File: src/rtl/mac_dot_sequencer.sv
// Operand feeder and accumulator reader for one mac_core_8x8_32: clears the MAC,
// streams VEC_LEN pairs, captures the dot product. Optional MAC_SEQ_CHECK_EN adds out_err.
module mac_dot_sequencer #(
  parameter int VEC_LEN = 8,
  parameter int DATA_W  = 8,
  parameter int ACC_W   = 32
) (
  input  logic                     clk,
  input  logic                     rst_n,
  input  logic                     in_valid,
  output logic                     in_ready,
  input  logic signed [DATA_W-1:0] in_a,
  input  logic signed [DATA_W-1:0] in_b,
  output logic                     mac_clr,
  output logic signed [DATA_W-1:0] mac_a,
  output logic signed [DATA_W-1:0] mac_b,
  input  logic        [ACC_W-1:0]  mac_acc,
  output logic                     out_valid,
  input  logic                     out_ready,
  output logic        [ACC_W-1:0]  out_data,
`ifdef MAC_SEQ_CHECK_EN
  output logic                     out_err,
`endif
  output logic                     busy
);

  localparam int CNT_W = $clog2(VEC_LEN);
  localparam logic [CNT_W-1:0] LAST = CNT_W'(VEC_LEN - 1);

  typedef enum logic [2:0] {CLEAR, ACCUM, FLUSH, CAPTURE, RESULT} state_t;

  state_t           state;
  state_t           next_state;
  logic [CNT_W-1:0] count;
  logic             accept;

  assign accept = in_valid & in_ready;
  assign busy   = (state != RESULT);

  always_comb begin
    next_state = state;
    in_ready   = 1'b0;
    mac_clr    = 1'b0;
    case (state)
      CLEAR: begin
        mac_clr    = 1'b1;
        next_state = ACCUM;
      end
      ACCUM: begin
        in_ready = 1'b1;
        if (in_valid && count == LAST) next_state = FLUSH;
      end
      FLUSH:   next_state = CAPTURE;
      CAPTURE: next_state = RESULT;
      RESULT:  if (out_ready) next_state = CLEAR;
      default: next_state = CLEAR;
    endcase
  end

  // The MAC accumulates every edge, so operands are zero unless a pair was accepted.
  always_ff @(posedge clk or negedge rst_n) begin
    if (!rst_n) begin
      state     <= CLEAR;
      count     <= '0;
      mac_a     <= '0;
      mac_b     <= '0;
      out_valid <= 1'b0;
      out_data  <= '0;
    end else begin
      state <= next_state;
      mac_a <= accept ? in_a : '0;
      mac_b <= accept ? in_b : '0;
      if (state == CLEAR)
        count <= '0;
      else if (accept)
        count <= (count == LAST) ? '0 : count + 1'b1;
      if (state == CAPTURE) begin
        out_valid <= 1'b1;
        out_data  <= mac_acc;
      end else if (state == RESULT && out_ready) begin
        out_valid <= 1'b0;
      end
    end
  end

`ifdef MAC_SEQ_CHECK_EN
  logic [ACC_W-1:0] ref_acc;

  function automatic logic [ACC_W-1:0] ext_prod(input logic signed [DATA_W-1:0] a,
                                                input logic signed [DATA_W-1:0] b);
    logic signed [ACC_W-1:0] ea;
    logic signed [ACC_W-1:0] eb;
    ea = {{(ACC_W-DATA_W){a[DATA_W-1]}}, a};
    eb = {{(ACC_W-DATA_W){b[DATA_W-1]}}, b};
    return ea * eb;
  endfunction

  // Reference tracks accepted pairs directly, one edge ahead of the MAC.
  always_ff @(posedge clk or negedge rst_n) begin
    if (!rst_n) begin
      ref_acc <= '0;
      out_err <= 1'b0;
    end else begin
      if (state == CLEAR)
        ref_acc <= '0;
      else if (accept)
        ref_acc <= ref_acc + ext_prod(in_a, in_b);
      if (state == CAPTURE)
        out_err <= (mac_acc != ref_acc);
      else if (state == RESULT && out_ready)
        out_err <= 1'b0;
    end
  end
`endif

endmodule

File: config.mk
export PLATFORM = ihp-sg13g2
export DESIGN_NAME = mac_dot_sequencer
export DESIGN_NICKNAME = d
export VERILOG_FILES = /design/src/rtl/mac_dot_sequencer.sv
export SDC_FILE = /design/constraint.sdc
export NUM_CORES = 1
export LEC_CHECK = 0
export BUFFER_PORTS_ARGS = -buffer_cell sg13g2_buf_2
export CORE_MARGIN = 30
export CORE_UTILIZATION = 40
export CTS_CLUSTER_SIZE = 8
export DETAILED_ROUTE_END_ITERATION = 8
export GPL_TIMING_DRIVEN = 0
export PLACE_DENSITY = 0.77
export SLEW_MARGIN = 20
export SYNTH_ARGS = -nofsm -noshare
export SYNTH_HDL_FRONTEND = slang
export SYNTH_SLANG_ARGS = --single-unit
File: constraint.sdc
create_clock -name clk -period 0.8 [get_ports clk]
set_input_delay 0.24 -clock clk [delete_from_list [all_inputs] [get_ports clk]]
set_output_delay 0.24 -clock clk [all_outputs]
set_load 0.01 [all_outputs]
File: ihp-sg13g2_excerpts/config.mk
# From ihp-sg13g2/config.mk (excerpt)
# The design's config.mk overrides what is set with ?=.
export DONT_USE_CELLS += \
sg13g2_lgcp_1 \
sg13g2_sighold \
sg13g2_slgcp_1 \
sg13g2_dfrbp_2
export IO_PLACER_V ?= Metal2
export IO_PLACER_H ?= Metal3
export MIN_ROUTING_LAYER    ?= Metal2
export MAX_ROUTING_LAYER    ?= Metal5
File: ihp-sg13g2_excerpts/tech.lef
# From ihp-sg13g2/lef/sg13g2_tech.lef (excerpt)
LAYER Metal1
  TYPE ROUTING ;
  DIRECTION HORIZONTAL ;
  PITCH 0.42 ;
  WIDTH 0.16 ;
END Metal1
LAYER Metal2
  TYPE ROUTING ;
  DIRECTION VERTICAL ;
  PITCH 0.48 ;
  WIDTH 0.20 ;
END Metal2
LAYER Metal3
  TYPE ROUTING ;
  DIRECTION HORIZONTAL ;
  PITCH 0.42 ;
  WIDTH 0.20 ;
END Metal3
LAYER Metal4
  TYPE ROUTING ;
  DIRECTION VERTICAL ;
  PITCH 0.48 ;
  WIDTH 0.20 ;
END Metal4
LAYER Metal5
  TYPE ROUTING ;
  DIRECTION HORIZONTAL ;
  PITCH 0.42 ;
  WIDTH 0.20 ;
END Metal5
# From ihp-sg13g2/lef/sg13g2_stdcell.lef (excerpt)
SITE CoreSite
  CLASS CORE ;
  SIZE 0.48 BY 3.78 ;
END CoreSite
File: ihp-sg13g2_excerpts/setRC.tcl
# From ihp-sg13g2/setRC.tcl (excerpt)
# Resistance in kohm and capacitance in pF, per um of wire. Final timing uses extracted values instead.
set_layer_rc -layer Metal2 -resistance 2.53519E-03 -capacitance 1.69121E-04
set_layer_rc -layer Metal3 -resistance 1.54329E-03 -capacitance 1.82832E-04
set_layer_rc -layer Metal4 -resistance 6.31424E-04 -capacitance 1.66454E-04
set_layer_rc -layer Metal5 -resistance 6.84051E-04 -capacitance 8.57431E-05
set_wire_rc -signal -resistance 2.07259E-03 -capacitance 1.73072E-04
set_wire_rc -clock -resistance 2.48603E-03 -capacitance 1.44812E-04
File: ihp-sg13g2_excerpts/cells.lib
/* Excerpt of the cell library that the flow read, with its values unchanged. It holds, for a
   selection of cell families, the type with the most instances after synthesis. Some cells of the
   worst setup path after synthesis are included. Some of that path's arcs have their delay table,
   with only the index points near the path's slews and loads. Of an arc's conditions, only those
   that set its delay on the path are kept. Further tables are examples, with their first few index
   points only. Everything else is left out. */
/* ihp-sg13g2/lib/sg13g2_stdcell_typ_1p20V_25C.lib */
library (sg13g2_stdcell_typ_1p20V_25C) {
  delay_model : table_lookup;
  capacitive_load_unit (1,pf);
  leakage_power_unit : "1pW";
  time_unit : "1ns";
  voltage_unit : "1V";
  nom_temperature : 25;
  nom_voltage : 1.2;
  operating_conditions (sg13g2_stdcell_typ_1p20V_25C) {
    process : 1;
    temperature : 25;
    voltage : 1.2;
  }
  power_lut_template (POWER_7x7ds1) {
    variable_1 : input_transition_time;
    variable_2 : total_output_net_capacitance;
  }
  lu_table_template (TIMING_DELAY_7x7ds1) {
    variable_1 : input_net_transition;
    variable_2 : total_output_net_capacitance;
  }
  power_lut_template (passive_POWER_7x1ds1) {
    variable_1 : input_transition_time;
  }
  cell (sg13g2_and2_1) {
    area : 9.072;
    cell_leakage_power : 137.61;
    pin (X) {
      direction : "output";
      function : "(A*B)";
    }
    pin (A) {
      direction : "input";
      capacitance : 0.00254256;
    }
    pin (B) {
      direction : "input";
      capacitance : 0.00253612;
    }
  }
  cell (sg13g2_buf_16) {
    area : 45.36;
    pin (X) {
      direction : "output";
      function : "A";
      timing () {
        related_pin : "A";
        timing_sense : positive_unate;
        timing_type : combinational;
        cell_fall (TIMING_DELAY_7x7ds1) {
          index_1 ("0.0186, 0.0966, 0.174");
          index_2 ("0.001, 0.3744");
          values ( \
            "0.0631229, 0.12956", \
            "0.100157, 0.167888", \
            "0.124746, 0.194519" \
          );
        }
      }
    }
    pin (A) {
      direction : "input";
      capacitance : 0.0170499;
    }
  }
  cell (sg13g2_buf_8) {
    area : 23.5872;
    pin (X) {
      direction : "output";
      function : "A";
      timing () {
        related_pin : "A";
        timing_sense : positive_unate;
        timing_type : combinational;
        cell_fall (TIMING_DELAY_7x7ds1) {
          index_1 ("0.0186, 0.0966, 0.174");
          index_2 ("0.001, 0.1872");
          values ( \
            "0.0630408, 0.128584", \
            "0.100198, 0.166951", \
            "0.124937, 0.193854" \
          );
        }
      }
    }
    pin (A) {
      direction : "input";
      capacitance : 0.00856578;
    }
  }
  cell (sg13g2_dfrbpq_1) {
    area : 48.9888;
    cell_leakage_power : 510.516;
    pin (Q) {
      direction : "output";
      function : "IQ";
      timing () {
        related_pin : "CLK";
        timing_sense : non_unate;
        timing_type : rising_edge;
        cell_rise (TIMING_DELAY_7x7ds1) {
          index_1 ("0.0186, 0.0966, 0.174");
          index_2 ("0.001, 0.0234, 0.039");
          values ( \
            "0.156312, 0.221556, 0.264872", \
            "0.193883, 0.259702, 0.303134", \
            "0.219552, 0.28525, 0.328671" \
          );
        }
      }
    }
    pin (CLK) {
      direction : "input";
      capacitance : 0.00276968;
      internal_power () {
        rise_power (passive_POWER_7x1ds1) {
          index_1 ("0.0186, 0.0966, 0.174");
          values ( \
            "0.0110468, 0.0106605, 0.0106869" \
          );
        }
      }
    }
    pin (D) {
      direction : "input";
      capacitance : 0.00141962;
    }
    pin (RESET_B) {
      direction : "input";
      capacitance : 0.00508666;
    }
    ff (IQ,IQN) {
      clear : "RESET_B'";
      clocked_on : "CLK";
      next_state : "D";
    }
  }
  cell (sg13g2_mux2_1) {
    area : 18.144;
    cell_leakage_power : 246.339;
    pin (X) {
      direction : "output";
      function : "(!S*A0)+(S*A1)";
      timing () {
        related_pin : "S";
        timing_sense : negative_unate;
        timing_type : combinational;
        when : "(A0 * !A1)";
        cell_rise (TIMING_DELAY_7x7ds1) {
          index_1 ("0.0186, 0.0966");
          index_2 ("0.001, 0.0234");
          values ( \
            "0.115562, 0.184804", \
            "0.148863, 0.218209" \
          );
        }
      }
      internal_power () {
        related_pin : "S";
        rise_power (POWER_7x7ds1) {
          index_1 ("0.0186, 0.0966, 0.174");
          index_2 ("0.001, 0.0234, 0.039");
          values ( \
            "0.00907677, 0.00945737, 0.00948487", \
            "0.00898543, 0.00934673, 0.00940513", \
            "0.00895423, 0.00924473, 0.00930633" \
          );
        }
      }
    }
    pin (A0) {
      direction : "input";
      capacitance : 0.00278055;
    }
    pin (A1) {
      direction : "input";
      capacitance : 0.00288461;
    }
    pin (S) {
      direction : "input";
      capacitance : 0.00505031;
    }
  }
  cell (sg13g2_nand2_2) {
    area : 10.8864;
    pin (Y) {
      direction : "output";
      function : "!(A*B)";
      timing () {
        related_pin : "B";
        timing_sense : negative_unate;
        timing_type : combinational;
        cell_fall (TIMING_DELAY_7x7ds1) {
          index_1 ("0.0186, 0.0966");
          index_2 ("0.001, 0.0468");
          values ( \
            "0.0335398, 0.133185", \
            "0.0573555, 0.170153" \
          );
        }
      }
    }
    pin (A) {
      direction : "input";
      capacitance : 0.00559162;
    }
    pin (B) {
      direction : "input";
      capacitance : 0.00571313;
    }
  }
  cell (sg13g2_nor2b_2) {
    area : 12.7008;
    pin (Y) {
      direction : "output";
      function : "!(A+!B_N)";
      timing () {
        related_pin : "B_N";
        timing_sense : positive_unate;
        timing_type : combinational;
        cell_rise (TIMING_DELAY_7x7ds1) {
          index_1 ("0.0186, 0.0966");
          index_2 ("0.001, 0.0468");
          values ( \
            "0.0785573, 0.213982", \
            "0.116584, 0.252127" \
          );
        }
      }
    }
    pin (A) {
      direction : "input";
      capacitance : 0.00567165;
    }
    pin (B_N) {
      direction : "input";
      capacitance : 0.00268047;
    }
  }
  cell (sg13g2_o21ai_1) {
    area : 9.072;
    cell_leakage_power : 126.64;
    pin (Y) {
      direction : "output";
      function : "!((A1+A2)*B1)";
    }
    pin (A1) {
      direction : "input";
      capacitance : 0.00337155;
    }
    pin (A2) {
      direction : "input";
      capacitance : 0.0033406;
    }
    pin (B1) {
      direction : "input";
      capacitance : 0.00320963;
    }
  }
}
Word level (Yosys, flattened, before mapping)
Index checks and enable logic that the tools add are counted.
{ "word_totals": {"regBits": 55, "output_inout_bits": 52, "wordCells": 34} }
{ "classes": {"add_sub_neg": 1, "eq_ne": 8, "n_mux": 12, "n_bitwise": 1, "n_reduce_logical": 6} }
{ "ops": {"columns": ["cell", "n"], "rows": [
  ["2-to-1 mux 8 bit", 2],
  ["2-to-1 mux 3 bit", 5],
  ["case mux 3 bit (5 select lines)", 1],
  ["== test 3 x 2 -> 1 bit (second input constant)", 2],
  ["== test 3 bit (second input constant)", 2],
  ["2-to-1 mux 1 bit", 4],
  ["inequality test 2 bit (second input constant)", 2],
  ["nonzero test 2 bit", 2],
  ["adder 3 x 1 -> 3 bit (second input constant)", 1],
  ["== test 3 x 1 -> 1 bit (second input constant)", 1],
  ["logical NOT 3 bit", 1],
  ["inequality test 3 bit (second input constant)", 1],
  ["logical AND 1 bit", 2],
  ["AND reduction 2 bit", 1],
  ["AND 1 bit", 1]
]} }

Logic depth before layout (Yosys ltp)
{ "logic_depth": {"depth_word": 5, "depth_mapped": 5, "depth_no_buf": 3} }

Worst setup path before layout
No wires, ideal clock.
{ "synth_path": {"path_kind": "reg2reg", "start": "reg state[1]", "end": "reg out_data[0]", "t_arrival_ns": 0.691, "t_required_ns": 0.682, "setup_slack_ns": -0.009, "stages_incl_launch_ff": 6, "n_path_buf": 2, "synth_period_minus_slack_ns": 0.809, "path_cell_list": "dfrbpq_1 nor2b_2 nand2_2 buf_8 buf_16 mux2_1"} }
{ "synth_between": {"elab_chain_cells": 1} }
{ "synth_lines": {"columns": ["item", "line", "source"], "rows": [
  ["from (decl)", "32", "state_t state;"],
  ["from (signal assigned)", "70", "state <= next_state;"],
  ["== test 3 x 2 -> 1 bit", "77", "if (state == CAPTURE) begin"],
  ["to (signal assigned)", "79", "out_data <= mac_acc;"],
  ["to (decl)", "20", "output logic [ACC_W-1:0] out_data,"]
]} }
No other way between the ends.
A chain may end at the register's enable or synchronous reset.

Worst setup path in the final report
{ "layout_path": {"start": "reg state[0]", "end": "out busy"} }
{ "layout_between": {"elab_chain_cells": 1} }
{ "layout_lines": {"columns": ["item", "line", "source"], "rows": [
  ["inequality test 3 bit", "38", "assign busy = (state != RESULT);"],
  ["to (decl)", "24", "output logic busy"]
]} }
No other way between the ends.

Cells and area after synthesis, for the excerpt's cell types
{ "synth_cells_by_type": {"columns": ["cell", "n", "area_um2"], "rows": [
  ["dfrbpq_1", 55, 2694.4],
  ["mux2_1", 29, 526.2],
  ["and2_1", 17, 154.2],
  ["o21ai_1", 5, 45.4],
  ["buf_16", 3, 136.1],
  ["buf_8", 3, 70.8],
  ["nor2b_2", 1, 12.7],
  ["nand2_2", 1, 10.9],
  ["types not in the excerpt (16)", 28, 304.8],
  ["total", 142, 3955.4]
]} }

Worst setup path after synthesis, arc by arc
No wires, ideal clock.
{ "synth_launch": {"path_kind": "reg2reg", "launch_clock_arrival_ns": 0.0000} }
{ "synth_path_arcs": {"columns": ["cell", "pins", "edge_in_out", "in_slew_ns", "fanout", "load_cap_pF", "cell_delay_ns", "t_out_ns"], "rows": [
  ["dfrbpq_1", "CLK to Q", "rise to rise", 0.0000, 5, 0.0168, 0.1934, 0.1934],
  ["nor2b_2", "B_N to Y", "rise to rise", 0.0779, 2, 0.0088, 0.1306, 0.3240],
  ["nand2_2", "B to Y", "rise to fall", 0.0655, 1, 0.0084, 0.0653, 0.3892],
  ["buf_8", "A to X", "fall to fall", 0.0417, 7, 0.0703, 0.0986, 0.4878],
  ["buf_16", "A to X", "fall to fall", 0.0421, 10, 0.0500, 0.0830, 0.5709],
  ["mux2_1", "S to X", "fall to rise", 0.0260, 1, 0.0014, 0.1200, 0.6909]
]} }
{ "synth_capture": {"t_arrival_ns": 0.6909, "t_required_ns": 0.6818, "setup_slack_ns": -0.0090} }

==> flow_metrics.tcl <==
set metrics [dict create \
    status "complete, but fails checks" \
    failed_checks "negative setup slack" \
    fin_ws_ps -202 \
    critPathArrivalTime_ps 760 \
    grt_pass1_wl_mm 13.3 \
    hold_end "mac_b[7]" \
    final_common_cell "buf_2" \
    hold_buffers 0 \
    clock_latency_ps 240 \
    r2r_start "state[1]" \
    p_per_area_nw_per_um2 1630 \
    synth_area_um2 3960 \
    overflow 0 \
    final_cell_mix "104 x buf_2, 46 x buf_1, 44 x dfrbpq_1, 29 x mux2_1, 17 x and2_1" \
    tightest_slew_ps 222 \
    vias 1601 \
    clk_path_buf_depth 2 \
    min_period_over_period 1.25 \
    rows 26 \
    fin_nets 367 \
    drcViolationCount 0 \
    regToRegSetupSlack_ps -140 \
    slew_headroom 0.911 \
    dr.pass1.iters 4 \
    setup_viol 55 \
    antennaDiodeCount 0 \
    worst-setup-path-type "reg -> out" \
    cts-htree-levels 3 \
    synthToLayoutAreaGrowth_pct 51.1 \
    synth.distinct_cells 24 \
    peakVddDrop_v 0.0174 \
    maxCapViolations 0 \
    ys_seq_elements 55 \
    skew_ps 6.94 \
    yosysWarnings 1 \
    crit_start "state[0]" \
    first_global_vias 1663 \
    rsz0062_at_grt "yes" \
    reg2regPathDepth 6 \
    finalHoldViolations 0 \
    finalWirelength_mm 9.73 \
    ys_seq_area_frac 0.681 \
    drv_fanout 0 \
    tns_ps -5590 \
    placement.cell_area_um2 4990 \
    taps 0 \
    antenna_found_initial 0 \
    final_antenna_net_count 0 \
    place_ws_ps -454 \
    wire_per_inst_um 30.4 \
    coreArea_um2 9720 \
    fp.dieH_um 159 \
    initial_core_util 0.407 \
    drtIter0Drc 85 \
    grt_usage 0.0498 \
    worst_setup_path_end_kind "primary output" \
    clock-sinks 55 \
    die_area_um2 25400 \
    globalplace.congestion 0.559 \
    crit_fanout 6 \
    grt_start_max_net_pins 9 \
    stdcell_count 320 \
    hp-class "in -> reg" \
    required_ps 560 \
    hpwl_mm 7.50 \
    portBuffers 103 \
    drive_gt1_frac 0.509 \
    ios 104 \
    synth_nets 194 \
    netlist_instances 142 \
    place_inst 259 \
    syn_avg_cell_area_um2 27.9 \
    cts_tree "done" \
    final_area_um2 5980 \
    cts-root-buf "buf_4" \
    cts_buffers 9 \
    p_leak_nw 286 \
    clkSlewWorstSetupHoldPaths_ps 60 \
    layout_min_cycle_time_ps 1000 \
    chipWidth_um 159 \
    hp-start "in_b[7]" \
    final_max_slew_viol_count 0 \
    fmax_ghz 0.998 \
    power_mw 9.72 \
    min_delay_path_depth 2 \
    r2r_end "count[0]" \
    fillCellCount 498 \
    crit_path_start_kind "flop" \
    via_per_inst 5.00 \
]
[stage by stage]
step	util	hold slack, ps
global route	0.615	106
finish	0.615	141
CTS	0.571	126
floorplan	-	285
detailed placement	0.514	294
global placement	0.503	290
[worst max path at each step]
stage              endpoint  cells after the start  slack, ps
3_5_place_dp   out_data[10]                      5       -450
6_report               busy                      4       -200
2_1_floorplan      count[0]                      4          7
4_1_cts             mac_clr                      3       -220
3_3_place_gp    out_data[9]                      1       -350
5_1_grt                busy                      4       -260
[synth_stat cells]
library cell | count | area share
or2_2 | 1 | 0.0028
nor2_2 | 1 | 0.0028
mux2_2 | 4 | 0.020
dfrbpq_1 | 55 | 0.68
nand4_1 | 1 | 0.0028
a22oi_1 | 1 | 0.0027
nand2_1 | 3 | 0.0055
nand2_2 | 1 | 0.0028
mux2_1 | 29 | 0.13
nand3_1 | 1 | 0.0023
a21oi_1 | 1 | 0.0023
nor2_1 | 3 | 0.0055
o21ai_1 | 5 | 0.011
nand3b_1 | 1 | 0.0032
nor2b_2 | 1 | 0.0032
and3_1 | 2 | 0.0064
and2_1 | 17 | 0.039
or4_1 | 1 | 0.0037
nor3_1 | 2 | 0.0046
buf_4 | 1 | 0.0037
buf_8 | 3 | 0.018
buf_16 | 3 | 0.034
a21o_1 | 1 | 0.0032
inv_1 | 4 | 0.0055
[flip-flops by register name, summed over array words and instances, names as in the netlist]
register / count
count: 3
mac_a: 8
mac_b: 8
out_data: 32
out_valid: 1
state: 3
[logic make-up (layout without fill, tap and decap cells)]
kind of cell	after synthesis	after routing	share of synthesized area
AND/OR/NAND/NOR	35	35	0.0844
buffers and inverters	11	189	0.0615
flip-flops	55	55	0.681
multiplexers	33	33	0.153
AO/OA/AOI/OAI	8	8	0.0197
[report_power, final]
| part | switching [mW] | total (mW) | internal, mW |
|---|---|---|---|
| combinational | 1.16 | 3.13 | 1.97 |
| clock | 0.597 | 1.10 | 0.503 |
| sequential | 0.324 | 5.50 | 5.17 |
| total | 2.08 | 9.72 | 7.64 |
[routing by layer]
layer / vias to the layer above / wire length [um] / GRT usage
Metal1: 878 / - / -
Metal2: 707 / 5100 / 0.118
Metal3: 16 / 4550 / 0.0851
Metal4: 0 / 89 / 0
Metal5: - / 0 / 0
[critical path, stage by stage (launching register included)]
cell and delay [ps]:
dfrbpq_2 220, buf_16 90, nor2_2 70, nand2_2 70
buf_8 90
[final cells by class]
| class | count | area (um2) | share of cell area |
|---|---|---|---|
| repair buffers | 163 | 1790 | 0.299 |
| multi-input cells | 76 | 1040 | 0.175 |
| clock inverters | 1 | 5.44 | 0.000910 |
| flip-flops and latches | 55 | 2710 | 0.454 |
| plain buffers | 6 | 229 | 0.0382 |
| inverters | 4 | 27.2 | 0.00455 |
| clock buffers | 15 | 174 | 0.0291 |
[repair_timing]
item | 4_1_cts | 5_1_grt
setup buffers | 18 | 29
resized for setup | 37 | 28
cloned | 0 | 0
pin swaps | 5 | 5
endpoints found under the setup margin | 68 | 100
Note: power is estimated with default switching activity, not from simulation.
